File: config.mk
export PLATFORM = ihp-sg13g2
export DESIGN_NAME = ex_muldiv_unit
export DESIGN_NICKNAME = d
export VERILOG_FILES = /design/src/rtl/ex_muldiv_unit.sv
export SDC_FILE = /design/constraint.sdc
export NUM_CORES = 1
export LEC_CHECK = 0
export ABC_CLOCK_PERIOD_IN_PS = 2200
export BUFFER_PORTS_ARGS = -buffer_cell sg13g2_buf_4
export CORE_MARGIN = 22
export CORE_UTILIZATION = 57
export DETAILED_ROUTE_END_ITERATION = 8
export PLACE_DENSITY = 0.79
export SKIP_CTS_REPAIR_TIMING = 1
export SYNTH_ARGS = -nofsm -noshare
export SYNTH_HDL_FRONTEND = slang
export SYNTH_SLANG_ARGS = --single-unit
export TNS_END_PERCENT = 20
File: constraint.sdc
create_clock -name clk -period 2.2 [get_ports clk]
set_clock_uncertainty 0.1 [all_clocks]
set_input_delay 0.22 -clock clk [delete_from_list [all_inputs] [get_ports clk]]
set_output_delay 0.22 -clock clk [all_outputs]
set_load 0.1 [all_outputs]
File: src/rtl/ex_muldiv_unit.sv
// ex_muldiv_unit: iterative multiply/divide unit for the execute stage.
// Multiply is shift-add on a 2*XLEN accumulator. Divide is restoring division.
// Both work on operand magnitudes, one bit per cycle, and produce XLEN-bit
// HI/LO results. A one-cycle FIX state applies the sign correction and
// handles divide-by-zero before HI/LO are written.
module ex_muldiv_unit #(
  parameter int XLEN = 32
) (
  input  logic            clk,
  input  logic            rst_n,
  input  logic            start,
  input  logic [2:0]      op,
  input  logic [XLEN-1:0] a,
  input  logic [XLEN-1:0] b,
  input  logic            hilo_rd,
  input  logic            flush,
  output logic            busy,
  output logic            stall,
  output logic            done,
  output logic            dz,
  output logic [XLEN-1:0] hi,
  output logic [XLEN-1:0] lo
);

  localparam int CW = $clog2(XLEN) + 1;
  localparam logic [CW-1:0] LAST_ITER = CW'(XLEN - 1);

  localparam logic [2:0] OP_MULT  = 3'd1;
  localparam logic [2:0] OP_MULTU = 3'd2;
  localparam logic [2:0] OP_DIV   = 3'd3;
  localparam logic [2:0] OP_DIVU  = 3'd4;
  localparam logic [2:0] OP_MTHI  = 3'd5;
  localparam logic [2:0] OP_MTLO  = 3'd6;

  typedef enum logic [1:0] {
    S_IDLE = 2'd0,
    S_RUN  = 2'd1,
    S_FIX  = 2'd2
  } state_t;

  state_t r_state;
  state_t w_state_next;

  logic [CW-1:0]     r_cnt;
  logic [2*XLEN-1:0] r_acc;       // mul: {partial sum, multiplier}; div: {remainder, quotient}
  logic [XLEN-1:0]   r_opnd;      // mul: multiplicand magnitude; div: divisor magnitude
  logic [XLEN-1:0]   r_a_orig;    // original dividend, returned in HI on divide-by-zero
  logic              r_is_div;
  logic              r_sign_a;
  logic              r_sign_b;
  logic              r_bzero;
  logic              r_done;
  logic              r_dz;
  logic [XLEN-1:0]   r_hi;
  logic [XLEN-1:0]   r_lo;

  // Decode of the request presented this cycle
  logic            w_op_muldiv;
  logic            w_op_is_div;
  logic            w_op_signed;
  logic            w_sign_a;
  logic            w_sign_b;
  logic [XLEN-1:0] w_abs_a;
  logic [XLEN-1:0] w_abs_b;
  logic            w_accept;
  logic            w_idle;

  // One iteration of the datapath
  logic [XLEN:0]     w_mul_sum;
  logic [XLEN:0]     w_div_shift;
  logic [XLEN-1:0]   w_div_diff;
  logic              w_div_ge;
  logic [2*XLEN-1:0] w_acc_step;

  // Sign-corrected results produced in FIX
  logic              w_neg_res;
  logic [2*XLEN-1:0] w_prod;
  logic [XLEN-1:0]   w_quo;
  logic [XLEN-1:0]   w_rem;
  logic [XLEN-1:0]   w_res_hi;
  logic [XLEN-1:0]   w_res_lo;

  // Request decode: magnitudes and signs are only taken for the signed ops
  always_comb begin
    w_idle      = (r_state == S_IDLE);
    w_op_muldiv = start && ((op == OP_MULT) || (op == OP_MULTU) ||
                            (op == OP_DIV)  || (op == OP_DIVU));
    w_op_is_div = (op == OP_DIV) || (op == OP_DIVU);
    w_op_signed = (op == OP_MULT) || (op == OP_DIV);
    w_sign_a    = w_op_signed && a[XLEN-1];
    w_sign_b    = w_op_signed && b[XLEN-1];
    w_abs_a     = w_sign_a ? (~a + 1'b1) : a;
    w_abs_b     = w_sign_b ? (~b + 1'b1) : b;
    w_accept    = w_idle && w_op_muldiv && !flush;
  end

  // Single iteration step for shift-add multiply and restoring divide
  always_comb begin
    w_mul_sum   = {1'b0, r_acc[2*XLEN-1:XLEN]} + (r_acc[0] ? {1'b0, r_opnd} : '0);
    w_div_shift = r_acc[2*XLEN-1:XLEN-1];
    w_div_ge    = (w_div_shift >= {1'b0, r_opnd});
    // When the trial subtract succeeds the difference is below the divisor,
    // so the low XLEN bits of the subtraction are the whole new remainder.
    w_div_diff  = w_div_shift[XLEN-1:0] - r_opnd;
    if (r_is_div) begin
      w_acc_step = {(w_div_ge ? w_div_diff : w_div_shift[XLEN-1:0]),
                    r_acc[XLEN-2:0], w_div_ge};
    end else begin
      w_acc_step = {w_mul_sum, r_acc[XLEN-1:1]};
    end
  end

  // Sign fix-up and divide-by-zero override applied at the FIX edge
  always_comb begin
    w_neg_res = r_sign_a ^ r_sign_b;
    w_prod    = w_neg_res ? (~r_acc + 1'b1) : r_acc;
    w_quo     = w_neg_res ? (~r_acc[XLEN-1:0] + 1'b1) : r_acc[XLEN-1:0];
    w_rem     = r_sign_a ? (~r_acc[2*XLEN-1:XLEN] + 1'b1) : r_acc[2*XLEN-1:XLEN];
    if (!r_is_div) begin
      w_res_hi = w_prod[2*XLEN-1:XLEN];
      w_res_lo = w_prod[XLEN-1:0];
    end else if (r_bzero) begin
      w_res_hi = r_a_orig;
      w_res_lo = '1;
    end else begin
      w_res_hi = w_rem;
      w_res_lo = w_quo;
    end
  end

  // State register
  always_ff @(posedge clk or negedge rst_n) begin
    if (!rst_n) r_state <= S_IDLE;
    else        r_state <= w_state_next;
  end

  // Next-state logic; flush wins over everything else
  always_comb begin
    w_state_next = r_state;
    if (flush) begin
      w_state_next = S_IDLE;
    end else begin
      unique case (r_state)
        S_IDLE:  if (w_op_muldiv) w_state_next = S_RUN;
        S_RUN:   if (r_cnt == LAST_ITER) w_state_next = S_FIX;
        S_FIX:   w_state_next = S_IDLE;
        default: w_state_next = S_IDLE;
      endcase
    end
  end

  // Outputs: busy and stall are combinational, the rest come from registers
  always_comb begin
    busy  = (r_state != S_IDLE);
    stall = busy && (start || hilo_rd);
    done  = r_done;
    dz    = r_dz;
    hi    = r_hi;
    lo    = r_lo;
  end

  // Iteration counter: cleared on accept or flush, advances once per RUN edge
  always_ff @(posedge clk or negedge rst_n) begin
    if (!rst_n) begin
      r_cnt <= '0;
    end else if (flush || w_accept) begin
      r_cnt <= '0;
    end else if (r_state == S_RUN) begin
      r_cnt <= r_cnt + CW'(1);
    end
  end

  // Operand capture on accept, then one accumulator step per RUN cycle
  always_ff @(posedge clk or negedge rst_n) begin
    if (!rst_n) begin
      r_acc    <= '0;
      r_opnd   <= '0;
      r_a_orig <= '0;
      r_is_div <= 1'b0;
      r_sign_a <= 1'b0;
      r_sign_b <= 1'b0;
      r_bzero  <= 1'b0;
    end else if (w_accept) begin
      r_acc    <= {{XLEN{1'b0}}, (w_op_is_div ? w_abs_a : w_abs_b)};
      r_opnd   <= w_op_is_div ? w_abs_b : w_abs_a;
      r_a_orig <= a;
      r_is_div <= w_op_is_div;
      r_sign_a <= w_sign_a;
      r_sign_b <= w_sign_b;
      r_bzero  <= (b == '0);
    end else if ((r_state == S_RUN) && !flush) begin
      r_acc    <= w_acc_step;
    end
  end

  // HI/LO: result write at the FIX edge, direct MTHI/MTLO writes when idle
  always_ff @(posedge clk or negedge rst_n) begin
    if (!rst_n) begin
      r_hi <= '0;
      r_lo <= '0;
    end else if (!flush) begin
      if (r_state == S_FIX) begin
        r_hi <= w_res_hi;
        r_lo <= w_res_lo;
      end else if (w_idle && start && (op == OP_MTHI)) begin
        r_hi <= a;
      end else if (w_idle && start && (op == OP_MTLO)) begin
        r_lo <= a;
      end
    end
  end

  // Completion pulse and divide-by-zero flag, one cycle after the FIX edge
  always_ff @(posedge clk or negedge rst_n) begin
    if (!rst_n) begin
      r_done <= 1'b0;
      r_dz   <= 1'b0;
    end else begin
      r_done <= (r_state == S_FIX) && !flush;
      r_dz   <= (r_state == S_FIX) && !flush && r_is_div && r_bzero;
    end
  end

endmodule

# Word-level counts from Yosys, hierarchy flattened
# Cells that the tools add are included.
# totals
reg_bits	206
wordCells	99
# op_classes
add_sub_neg	8
n_lt_le_gt_ge	1
n_eq_ne	12
n_mux	27
bitwise_logic	7
n_reduce_logical	31
# op_table
op	n
$mux W32	17
$mux W64	4
$add A32 B1 Y32 const B	4
$not A32 Y32	4
$add A64 B1 Y64 const B	1
$not A64 Y64	1
$add A32 B32 Y33	1
$ge A33 B32 Y1	1
$logic_not A32 Y1	1
$sub A32 B32 Y32	1
$logic_and A1 B1 Y1	13
$mux W6	2
$reduce_bool A2 Y1	5
$eq A3 B3 Y1 const B	3
$logic_or A1 B1 Y1	7
$add A6 B1 Y6 const B	1
$eq A3 B2 Y1 const B	2
$eq A6 B5 Y1 const B	1
$mux W2	3
$ne A3 B3 Y1 const B	2
$pmux W2 S2	1
$reduce_and A2 Y1	2
$eq A3 B1 Y1 const B	1
$reduce_and A3 Y1	1
7 further kinds	7

# Longest topological paths before layout
# Gate-level depths: netlist of the first run.
# logic_depth
depth_word	9
ltp_mapped	19
mapped_depth_nobuf	12

# Worst setup path before layout of the first run
# Ideal clock, no wire load.
# synth_path
path_type	in2reg
startpoint	in a[2]
endpoint	reg r_acc[31]
t_arrival_ns	2.145
required_time_ns	1.972
slack_ns	-0.173
cell_stages	17
n_path_buf	5
cell_sequence	buf_4 nor4_2 and4_1 buf_1 and3_1 buf_2 nand3_1 buf_2 nor4_2 nand4_1 or4_1 buf_2 or4_1 o21ai_1 and2_1 a221oi_1 a22oi_1
# synth_via
elab_chain_cells	5
# synth_rtl
element	line	text
start: declaration	13	input logic [XLEN-1:0] a,
$not A32 Y32	92	w_abs_a = w_sign_a ? (~a + 1'b1) : a;
$add A32 B1 Y32	92	
$mux W32	92	
$mux W32	184	r_acc <= {{XLEN{1'b0}}, (w_op_is_div ? w_abs_a : w_abs_b)};
$mux W64	183	end else if (w_accept) begin
end signal: assignment	184	
end signal: assignment	192	r_acc <= w_acc_step;
end: declaration	45	logic [2*XLEN-1:0] r_acc;
# Every way passes these cells.
# A chain may end at the register's enable or synchronous reset.

# Worst setup path after layout of the first run
# layout_path
startpoint	reg r_opnd[4]
endpoint	reg r_acc[51]
# layout_via
elab_chain_cells	5
# layout_rtl
element	line	text
start: declaration	46	logic [XLEN-1:0] r_opnd;
start signal: assignment	185	r_opnd <= w_op_is_div ? w_abs_b : w_abs_a;
$mux W32 (tied with other cells)	99	w_mul_sum = {1'b0, r_acc[2*XLEN-1:XLEN]} + (r_acc[0] ? {1'b0, r_opnd} : '0);
$add A32 B32 Y33 or $mux W32 (tied branches)	99, 106	
$mux W64 (*)	105	if (r_is_div) begin
$mux W64 (*)	191	end else if ((r_state == S_RUN) && !flush) begin
$mux W64 (*)	183	
# Mark *: on every way between the ends. The rest lies on a longest branch, timed or not. The select of a mux whose other input is x is not followed.

==> impl_results.md, run 1 <==
- Run status: finished, violations left
- Failing checks: negative setup slack
- Register bit total from synthesis: 206
- Commonest non-fill, non-tap cells in the layout: buf_1, o21ai_1, nand2_1
- Slew Limit Fails: 0
- Total of max-cap violations: 0
- Setup TNS: -3.77 ns
- Initial DRT Pass Iterations: 5
- H-Tree Depth: 2
- Seq pwr share: between 30% and 40%
- Pin count of the biggest net entering global routing: 9
- Final #Nets: around 3100
- Nature of the critical path startpoint: flip-flop
- DP HPWL: 80700 um
- Clock share of power: 16.0%
- Register area share after synthesis: around 31%
- PnR worst setup slack: -0.179 ns
- Initial DRC count: 2270
- Tap cells: 0
- Worst-Skew Late Latency: 0.32 ns
- Total CTS buffers: 31
- Synthesized Nets: 2664
- DRC violations left: 0
- Die Area: roughly 80000 sq um
- Main synth FF type: dfrbpq_1
- Total vias in the final route: 21600
- Slew @ Worst Pin: 0.536 ns
- Clk buf depth: 3
- Pwr dens: 521 nW/um^2
- Vias in the first global route: 19400
- Required @ worst endpoint: about 2.3 ns
- Layout cell share with drive strength beyond 1: between 10% and 20%
- Drt via density: 7.18
- Global-route wire length before repair: approximately 140000 um
- Fillers: about 2800
- Routed Antenna Nets: 0
- Endpoints failing setup: 35
- Hold Fails Final Rpt: 0
- Final min period: between 2 and 2.5 ns
- Leak pwr: 1.41 uW
- # clock sinks: ~210
- Synth warn: 1
- IO Pins: 140
- Wl on Metal2: around 44000 um
- Area Overhead vs Synth: 17.3%
- Routed wire length on Metal4: between 10000 and 15000 um
- Starting Density: 57.3%
- Clock-pin slew of the registers on the worst-case setup and hold paths: 0.03 ns
- Total gr overflow: 0
- Sequential cell area: 10100 sq um
- Row count: 63
- Core Box Area: about 57000 sq um
- # diodes: 0
- F_max: 0.420 GHz
- Period utilisation layout: 108%
- Number of port buffers: 139
- Wire per inst: about 33 um
- Unrepaired setup endpoints after global routing: true
- Share of the synthesized area in the top cell type: between 30% and 40%
- Slew headroom: slightly below 80%
- CP arrival: 2.48 ns
- GP Congestion: approximately 0.58
- WL final: ~98000 um
- GR Util All Layers: around 15%
- Net Switching: between 7000 and 8000 uW
- Logic pwr share: approximately half
- Pint: between 10000 and 15000 uW
- Mapped Avg Cell Area: around 13 sq um
- Syn Std Cell Area: around 33000 sq um
- Commonest non-fill, non-tap cell in the layout: buf_1
- Synth area leaders: dfrbpq_1, o21ai_1, xnor2_1
- Total chip power: 20000 uW
- Peak VDD IR: ~0.012 V
- Initial antenna violation count: 0
- WS Path Type: reg -> reg
- Synth unique cells: 35
- CTS tree: built
- Cell count after synthesis: between 2000 and 3000
- CTS Root Cell: buf_8
- Sw Share: between 30% and 40%
- Die height: 283 um
- Area of the multi-input gates: a little under 20000 sq um
- CP endpoint kind: flip-flop
- Die Wd: around 280 um
- Metal3 wire length: ~42000 um
- Max-fanout violation count: 0
- Hold crit path type: in -> reg
- Largest area contributor in the synthesized netlist: dfrbpq_1
- CP max FO: 4
[metal layers]
layer	GRT usage [%]	part of all wire, %
Metal3	23.2	42
Metal4	2.10	12
Metal5	0.141	0.58
Metal2	37.8	45
[cell usage after synthesis, drive strengths merged, types with 72 or more instances]
cell type / instances
o21ai: 327
nor3: 82
xnor2: 180
a21oi: 194
buf: 340
inv: 142
dfrbpq: 206
a221oi: 72
a22oi: 116
nor2: 195
nand3: 92
nand2: 248
[layout make-up]
cell class	count	share of cell area, %
inverters	142	2.04
repair buffers	722	17.4
flip-flops and latches	206	26.5
multi-input cells	1904	50.5
clock inverters	1	0.0190
clock buffers	33	3.63
[power groups by stage]
stage               Combinational, uW  Clock, uW  Sequential (uW)
detailed placement               8840          0             7090
finish                           9630       3190             7130
CTS                              8890       3160             7060
global route                    10200       3290             7200
global placement                 8600          0             7070
floorplan                        5580          0             7480
[critical path, stage by stage (launching register included)]
cell and delay, ns:
dfrbpq_1 0.23, nor2b_1 0.08, a221oi_1 0.24, buf_2 0.16
nor4_2 0.05, nor4_2 0.15, nand4_1 0.17, a21o_1 0.18
a21o_1 0.13, a22oi_1 0.13, buf_1 0.11, nand2b_2 0.11
buf_4 0.12, or3_1 0.08, a21oi_1 0.06, or3_1 0.15
[worst paths after layout]
check / startpoint / endpoint / slack (ns) / cells after the start
max: r_opnd[4] / r_acc[51] / -0.18 / 15
min in group asynchronous: rst_n / r_acc[3] / 0.06 / 1
max in group asynchronous: rst_n / r_a_orig[0] / 1.23 / 5
max reg2reg: r_opnd[4] / r_acc[51] / -0.18 / 15
min reg2reg: r_cnt[5] / r_state[1] / 0.17 / 1
min: a[27] / r_a_orig[27] / 0.05 / 3
[flip-flops by register name, summed over array words and instances, names as in the netlist, 2 cells and up]
| register | cells |
|---|---|
| lo | 32 |
| r_acc | 64 |
| r_opnd | 32 |
| r_a_orig | 32 |
| r_state | 2 |
| hi | 32 |
| r_cnt | 6 |
[cells by family (layout without fill, tap and decap cells)]
group | Yosys count | count (layout) | share of synthesized area [%]
AND/OR/NAND/NOR | 916 | 916 | 24.4
buffers and inverters | 482 | 898 | 10.9
multiplexers | 8 | 8 | 0.445
flip-flops | 206 | 206 | 30.9
AO/OA/AOI/OAI | 768 | 768 | 23.8
XOR/XNOR | 212 | 212 | 9.43
[stage by stage]
| step | hold WS, ns | setup WS [ns] | utilization, % | std cells | cell area, sq um |
|---|---|---|---|---|---|
| 3_5_place_dp | 0.165 | -0.169 | 63.5 | 2945 | 36100 |
| 4_1_cts | -0.0282 | -0.173 | 65.9 | 2979 | 37500 |
| 6_report | 0.0479 | -0.179 | 67.2 | 3008 | 38300 |
| 2_1_floorplan | 0.152 | -0.136 | - | 2592 | 32700 |
| 5_1_grt | 0.0244 | -0.306 | 67.2 | 3008 | 38300 |
| 3_3_place_gp | 0.158 | -0.0812 | 63.5 | 2944 | 36100 |
(Power assumes the default switching activity.)
==> run 2, diff against run 1 <==
--- a/config.mk
+++ b/config.mk
@@ -7,10 +7,12 @@
 export LEC_CHECK = 0
 export ABC_CLOCK_PERIOD_IN_PS = 2200
 export BUFFER_PORTS_ARGS = -buffer_cell sg13g2_buf_4
+export CELL_PAD_IN_SITES_DETAIL_PLACEMENT = 1
+export CELL_PAD_IN_SITES_GLOBAL_PLACEMENT = 2
 export CORE_MARGIN = 22
-export CORE_UTILIZATION = 57
+export CORE_UTILIZATION = 35
 export DETAILED_ROUTE_END_ITERATION = 8
-export PLACE_DENSITY = 0.79
+export PLACE_DENSITY = 0.78
 export SKIP_CTS_REPAIR_TIMING = 1
 export SYNTH_ARGS = -nofsm -noshare
 export SYNTH_HDL_FRONTEND = slang
==> run 2 against run 1 <==
- the run still ends with negative setup slack unresolved
- worst hold slack improved by 0.011 ns
- final cell count rose by 4.0%
- routed wire length increased by 20%
- clock power grew 6.9%
- sequential share of layout area down 0.87 points
- total power increased by 3.8%
- via count is 2.0% lower
- critical path type unchanged
- sequential cell count unchanged
- design area is 3.2% higher
- die area grew 52%
- largest cell class unchanged
- critical path depth rose by 3
==> impl_results.md, run 2 (synthesis gave the netlist of run 1 again) <==
- Leak pwr: ~3.2 uW
- Period utilisation layout: 117%
- Layout cell share with drive strength beyond 1: between 10% and 20%
- CP endpoint kind: flip-flop
- CTS Root Cell: buf_16
- Setup TNS: -11.24 ns
- WS Path Type: reg -> reg
- CTS tree: built
- Reg2reg start: r_opnd[0]
- DRC violations left: 0
- Placed cell count: slightly above 3000
- GP Congestion: 0.593
- Die Wd: between 300 and 400 um
- Pin count of the biggest net entering global routing: 9
- Final min period: about 2.6 ns
- Initial antenna violation count: 0
- Vias in the first global route: 20900
- Total gr overflow: 0
- Commonest non-fill, non-tap cells in the layout: buf_1, o21ai_1, nand2_1
- Initial DRC count: 1530
- Clock-pin slew of the registers on the worst-case setup and hold paths: roughly 0.03 ns
- Nature of the critical path startpoint: flip-flop
- Fillers: slightly below 7000
- Post-route insts no fill: approximately 3100
- Die height: 349 um
- Largest Register: r_acc
- Row count: 80
- Number of port buffers: ~140
- Slew headroom: between 80% and 90%
- Wire per inst: around 38 um
- Pwr dens: 524 nW/um^2
- # diodes: 0
- Max-fanout violation count: 0
- Total CTS buffers: 31
- Hold crit path type: in -> reg
- Endpoints failing setup: 45
- Run status: finished, violations left
- H-Tree Depth: 2
- Failing checks: negative setup slack
- Clk buf depth: 3
- Total of max-cap violations: 0
- IO Pins: 140
- WL final: 118000 um
- F_max: approximately 0.39 GHz
- Global-route wire length before repair: roughly 170000 um
- PnR worst setup slack: -0.375 ns
- Unrepaired setup endpoints after global routing: true
- Final #Nets: 3200
- # clock sinks: 206
- Area Overhead vs Synth: 21.1%
- CP max FO: 8
- Commonest non-fill, non-tap cell in the layout: buf_1
- Required @ worst endpoint: ~2.2 ns
- Die Area: 122000 sq um
- DP HPWL: around 100000 um
- Slew @ Worst Pin: about 0.48 ns
- Setup crit start: r_opnd[0]
- CP arrival: approximately 2.6 ns
- Total vias in the final route: around 21000
- Max FFs per register: 64
- Worst-Skew Late Latency: about 0.27 ns
- Core Box Area: a little over 90000 sq um
- Finished Core Util: 42.9%
- Drt via density: 6.76
- Starting Density: a little over a third
- Peak VDD IR: 0.0127 V
- Hold Fails Final Rpt: 0
- Hold Startpoint: a[12]
- Initial DRT Pass Iterations: 6
- Routed Antenna Nets: 0
- Slew Limit Fails: 0
- Tap cells: 0
- GR Util All Layers: approximately an eighth
[run 2: cell count changes in the layout (fill, tap and decap cells not counted), sizes merged]
cell | before | now
dlygate4sd3 | 2 | 0
buf | 753 | 876
[run 2: power by group]
part | internal, uW | switching (uW)
logic | 3910 | 6350
registers | 6380 | 669
clock network | 2180 | 1220
total | 12500 | 8240
[run 2: final cells by class]
class | instances | area [sq um] | share of cell area, %
multi-input cells | 1904 | 19300 | 48.9
clock buffers | 33 | 1500 | 3.79
clock inverters | 1 | 7.26 | 0.0184
inverters | 142 | 775 | 1.96
repair buffers | 843 | 7810 | 19.8
flip-flops and latches | 206 | 10100 | 25.6
[run 2: through the flow]
step                      worst slack (ns)  power, uW  hold slack [ns]  area [sq um]
final                               -0.375      20700           0.0591         39500
after detailed placement            -0.318      16700            0.169         37300
after global routing                -0.485      21700          0.00762         39500
after CTS                           -0.336      20100           0.0101         38800
after floorplan                     -0.136      13100            0.152         32700
after global placement              -0.264      16400            0.164         37300
[run 2: critical path: stages (launching register included)]
cell and delay, ns:
dfrbpq_2 0.19, buf_1 0.07, buf_2 0.08, nor2b_2 0.11, a221oi_1 0.08, buf_2 0.11
buf_1 0.07, o21ai_1 0.19, a21o_1 0.18, nand4_1 0.18, a21o_1 0.20, a21o_1 0.13
a22oi_1 0.12, buf_2 0.13, nand2b_2 0.12, buf_8 0.10, nor2_1 0.05, xnor2_1 0.09
o21ai_1 0.12
[run 2: path summary, 6_finish.rpt]
check	cells past startpoint	to	slack, ns
worst min-delay path	3	r_a_orig[12]	0.06
worst max register to register	18	r_acc[48]	-0.37
min in group asynchronous	2	lo[5]	0.22
max in group asynchronous	4	r_cnt[3]	1.19
worst max-delay path	18	r_acc[48]	-0.37
worst min register to register	1	r_state[1]	0.18
[run 2: per-layer routing]
metal | routed length, um | global-route usage (%)
Metal3 | 51500 | 19.1
Metal4 | 7710 | 1.18
Metal2 | 58400 | 29.7
Metal5 | 229 | 0.0697
==> run 3, diff against run 2 <==
--- a/config.mk
+++ b/config.mk
@@ -12,7 +12,7 @@
 export CORE_MARGIN = 22
 export CORE_UTILIZATION = 35
 export DETAILED_ROUTE_END_ITERATION = 8
-export PLACE_DENSITY = 0.78
+export PLACE_DENSITY = 0.9
 export SKIP_CTS_REPAIR_TIMING = 1
 export SYNTH_ARGS = -nofsm -noshare
 export SYNTH_HDL_FRONTEND = slang
==> constraint.sdc (replaced) <==
create_clock -name clk -period 2.2 [get_ports clk]
set_clock_uncertainty 0.1 [all_clocks]
set_input_delay 0.22 -clock clk [delete_from_list [all_inputs] [get_ports clk]]
set_output_delay 0.22 -clock clk [all_outputs]
set_load 0.005 [all_outputs]
==> run 3 against run 2 <==
- the run still ends with negative setup slack unresolved
- first-iteration DRC count up 17%
- utilization down 0.51 points
- critical path depth down 3
- clock power about the same
- combinational power down 12%
- final cell count down 1.4%
- via count up 3.1%
- critical path type unchanged
==> impl_results.md, run 3 (synthesis gave the netlist of run 1 again) <==
- Initial DRT Pass Iterations: 5
- Hold slack final: 0.0642 ns
- Most used cell, CP: a21o_1
- F_max: about 0.41 GHz
- Logic pwr share: roughly 46%
- WL final: 116000 um
- Finished Cell Area: between 30000 and 40000 sq um
- Largest Register: r_acc
- Commonest non-fill, non-tap cell in the layout: buf_1
- Worst reg-to-reg setup slack: -0.24 ns
- CP arrival: roughly 2.5 ns
- GP Congestion: 0.545
- Peak VDD IR: 0.0165 V
- Row count: 80
- Placed cell count: between 3000 and 4000
- CP endpoint kind: flip-flop
- DP Worst Slack: -0.295 ns
- Global-route wire length before repair: approximately 170000 um
- Critical path cell sequence: buf_2, nor2b_2, nand2b_1, o21ai_1, buf_1, a21o_1, nand4_1, a21o_1, a21o_1, a22oi_1, buf_2, nand3b_1, xnor2_1, a221oi_1, a21o_1
- Worst-Skew Late Latency: about 0.26 ns
- Unrepaired setup endpoints after global routing: true
- CP max FO: 8
- Period utilisation layout: 111%
- Critical Path Slowest Stage Cell: dfrbpq_1
- # diodes: 0
- Clock-pin slew of the registers on the worst-case setup and hold paths: ~0.030 ns
- Max FFs per register: between 60 and 70
- Pwr dens: around 500 nW/um^2
- Vias in the first global route: approximately 21000
- Final #Nets: 3156
- H-Tree Depth: 2
- Starting Density: 35.4%
- Net Switching: roughly 7300 uW
- Final min period: ~2.4 ns
- Placed cell area: between 30000 and 40000 sq um
- Total of max-cap violations: 0
- Leak pwr: 3.20 uW
- Post-route insts no fill: 3085
- Nature of the critical path startpoint: flip-flop
- Pin count of the biggest net entering global routing: 9
- Total CTS buffers: 31
- Required @ worst endpoint: approximately 2.2 ns
- Total vias in the final route: around 22000
- Core Box Area: roughly 92000 sq um
- Worst R2R Path Depth: 15
- Sequential cell area: approximately 10000 sq um
- DP HPWL: ~97000 um
- Max-fanout violation count: 0
- Hold Fails Final Rpt: 0
- Hold crit path type: in -> reg
- CTS tree: built
- CTS Root Cell: buf_16
- Hold Path End: r_a_orig[12]
- Total gr overflow: 0
- Slew @ Worst Pin: ~0.46 ns
- Wire per inst: about 38 um
- Die Area: around 120000 sq um
- Routed Antenna Nets: 0
- Clk buf depth: 3
- Initial antenna violation count: 0
- Seq pwr share: 36.6%
- Slew Limit Fails: 0
- Endpoints failing setup: between 40 and 50
- Slew headroom: just over 80%
- Pint: 12300 uW
- Clock share of power: between 10% and 20%
- GR Util All Layers: 11.9%
- Tap cells: 0
- Sw Share: approximately 37%
- Commonest non-fill, non-tap cells in the layout: buf_1, o21ai_1, nand2_1
- DRC violations left: 0
- Initial DRC count: ~1800
- Area of the multi-input gates: 19300 sq um
- Area Overhead vs Synth: 19.7%
- IO Pins: 140
- Hold Startpoint: a[12]
- Failing checks: negative setup slack
- RR Endpoint: r_acc[59]
- Number of port buffers: about 140
- Layout cell share with drive strength beyond 1: between 10% and 20%
- Die height: 349 um
- Fillers: roughly 6900
- # clock sinks: 206
- Reg2reg start: r_acc[33]
- PnR worst setup slack: -0.245 ns
- WS Path Type: reg -> reg
- Die Wd: around 350 um
- Drt via density: 7.07
- Hold Path Depth: 3
- Crit-path max cell delay: 0.20 ns
- Run status: finished, violations left
==> run 3: cell types whose count changed in the layout (fill, tap and decap cells not counted), moves of 4 or more <==
| cell | change |
|---|---|
| nor2_2 | -4 |
| nor3_1 | +4 |
| buf_8 | -4 |
| buf_2 | -14 |
| dfrbpq_2 | +5 |
| nor3_2 | -4 |
| dfrbpq_1 | -5 |
| nor2_1 | +4 |
| buf_1 | -22 |
| buf_4 | -4 |
==> run 3: layout make-up <==
class	count	area share, %
clock inverter	1	0.0186
timing repair buffer	799	18.9
sequential	206	25.9
inverter	142	1.99
clock buffer	33	3.83
multi-input combinational	1904	49.4
==> run 3: per-layer routing <==
metal   global-route usage, %  wire [um]  part of all wire, %
Metal2                   29.4      56700                   49
Metal3                   18.4      50000                   43
Metal4                   1.08       9060                  7.8
Metal5                      0        324                 0.28
==> run 3: worst max-delay path by stage <==
stage | cells past startpoint | from | endpoint
floorplan | 17 | a[2] | r_acc[31]
global route | 16 | r_acc[33] | r_acc[60]
CTS | 14 | r_acc[40] | r_acc[53]
finish | 15 | r_acc[33] | r_acc[59]
detailed placement | 17 | r_acc[0] | r_acc[54]
global placement | 17 | r_acc[0] | r_acc[54]
==> run 3: worst max-delay path: cells and delay by family, from the launching register on <==
| family | cells | cell delay, ns |
|---|---|---|
| xor gates and xnor gates | 1 | 0.08 |
| AOI/OAI and AO/OA | 7 | 1.04 |
| buffers and inverters | 3 | 0.42 |
| DFF | 1 | 0.20 |
| and+or+nand+nor | 4 | 0.48 |
==> run 3: stage by stage <==
stage	power, uW	TNS (ns)	utilization (%)
after floorplan	12100	-0.782	-
after global placement	15300	-6.00	40.1
after detailed placement	15600	-12.59	40.1
after CTS	19100	-12.71	41.7
after global routing	20500	-11.99	42.4
final	19600	-5.63	42.4
==> run 3: power groups by stage <==
stage               Clock [uW]  Combinational (uW)  Sequential (uW)
detailed placement           0                8500             7140
floorplan                    0                5560             6580
CTS                       3370                8570             7110
finish                    3400                9030             7170
global route              3500                9730             7240
global placement             0                8170             7100
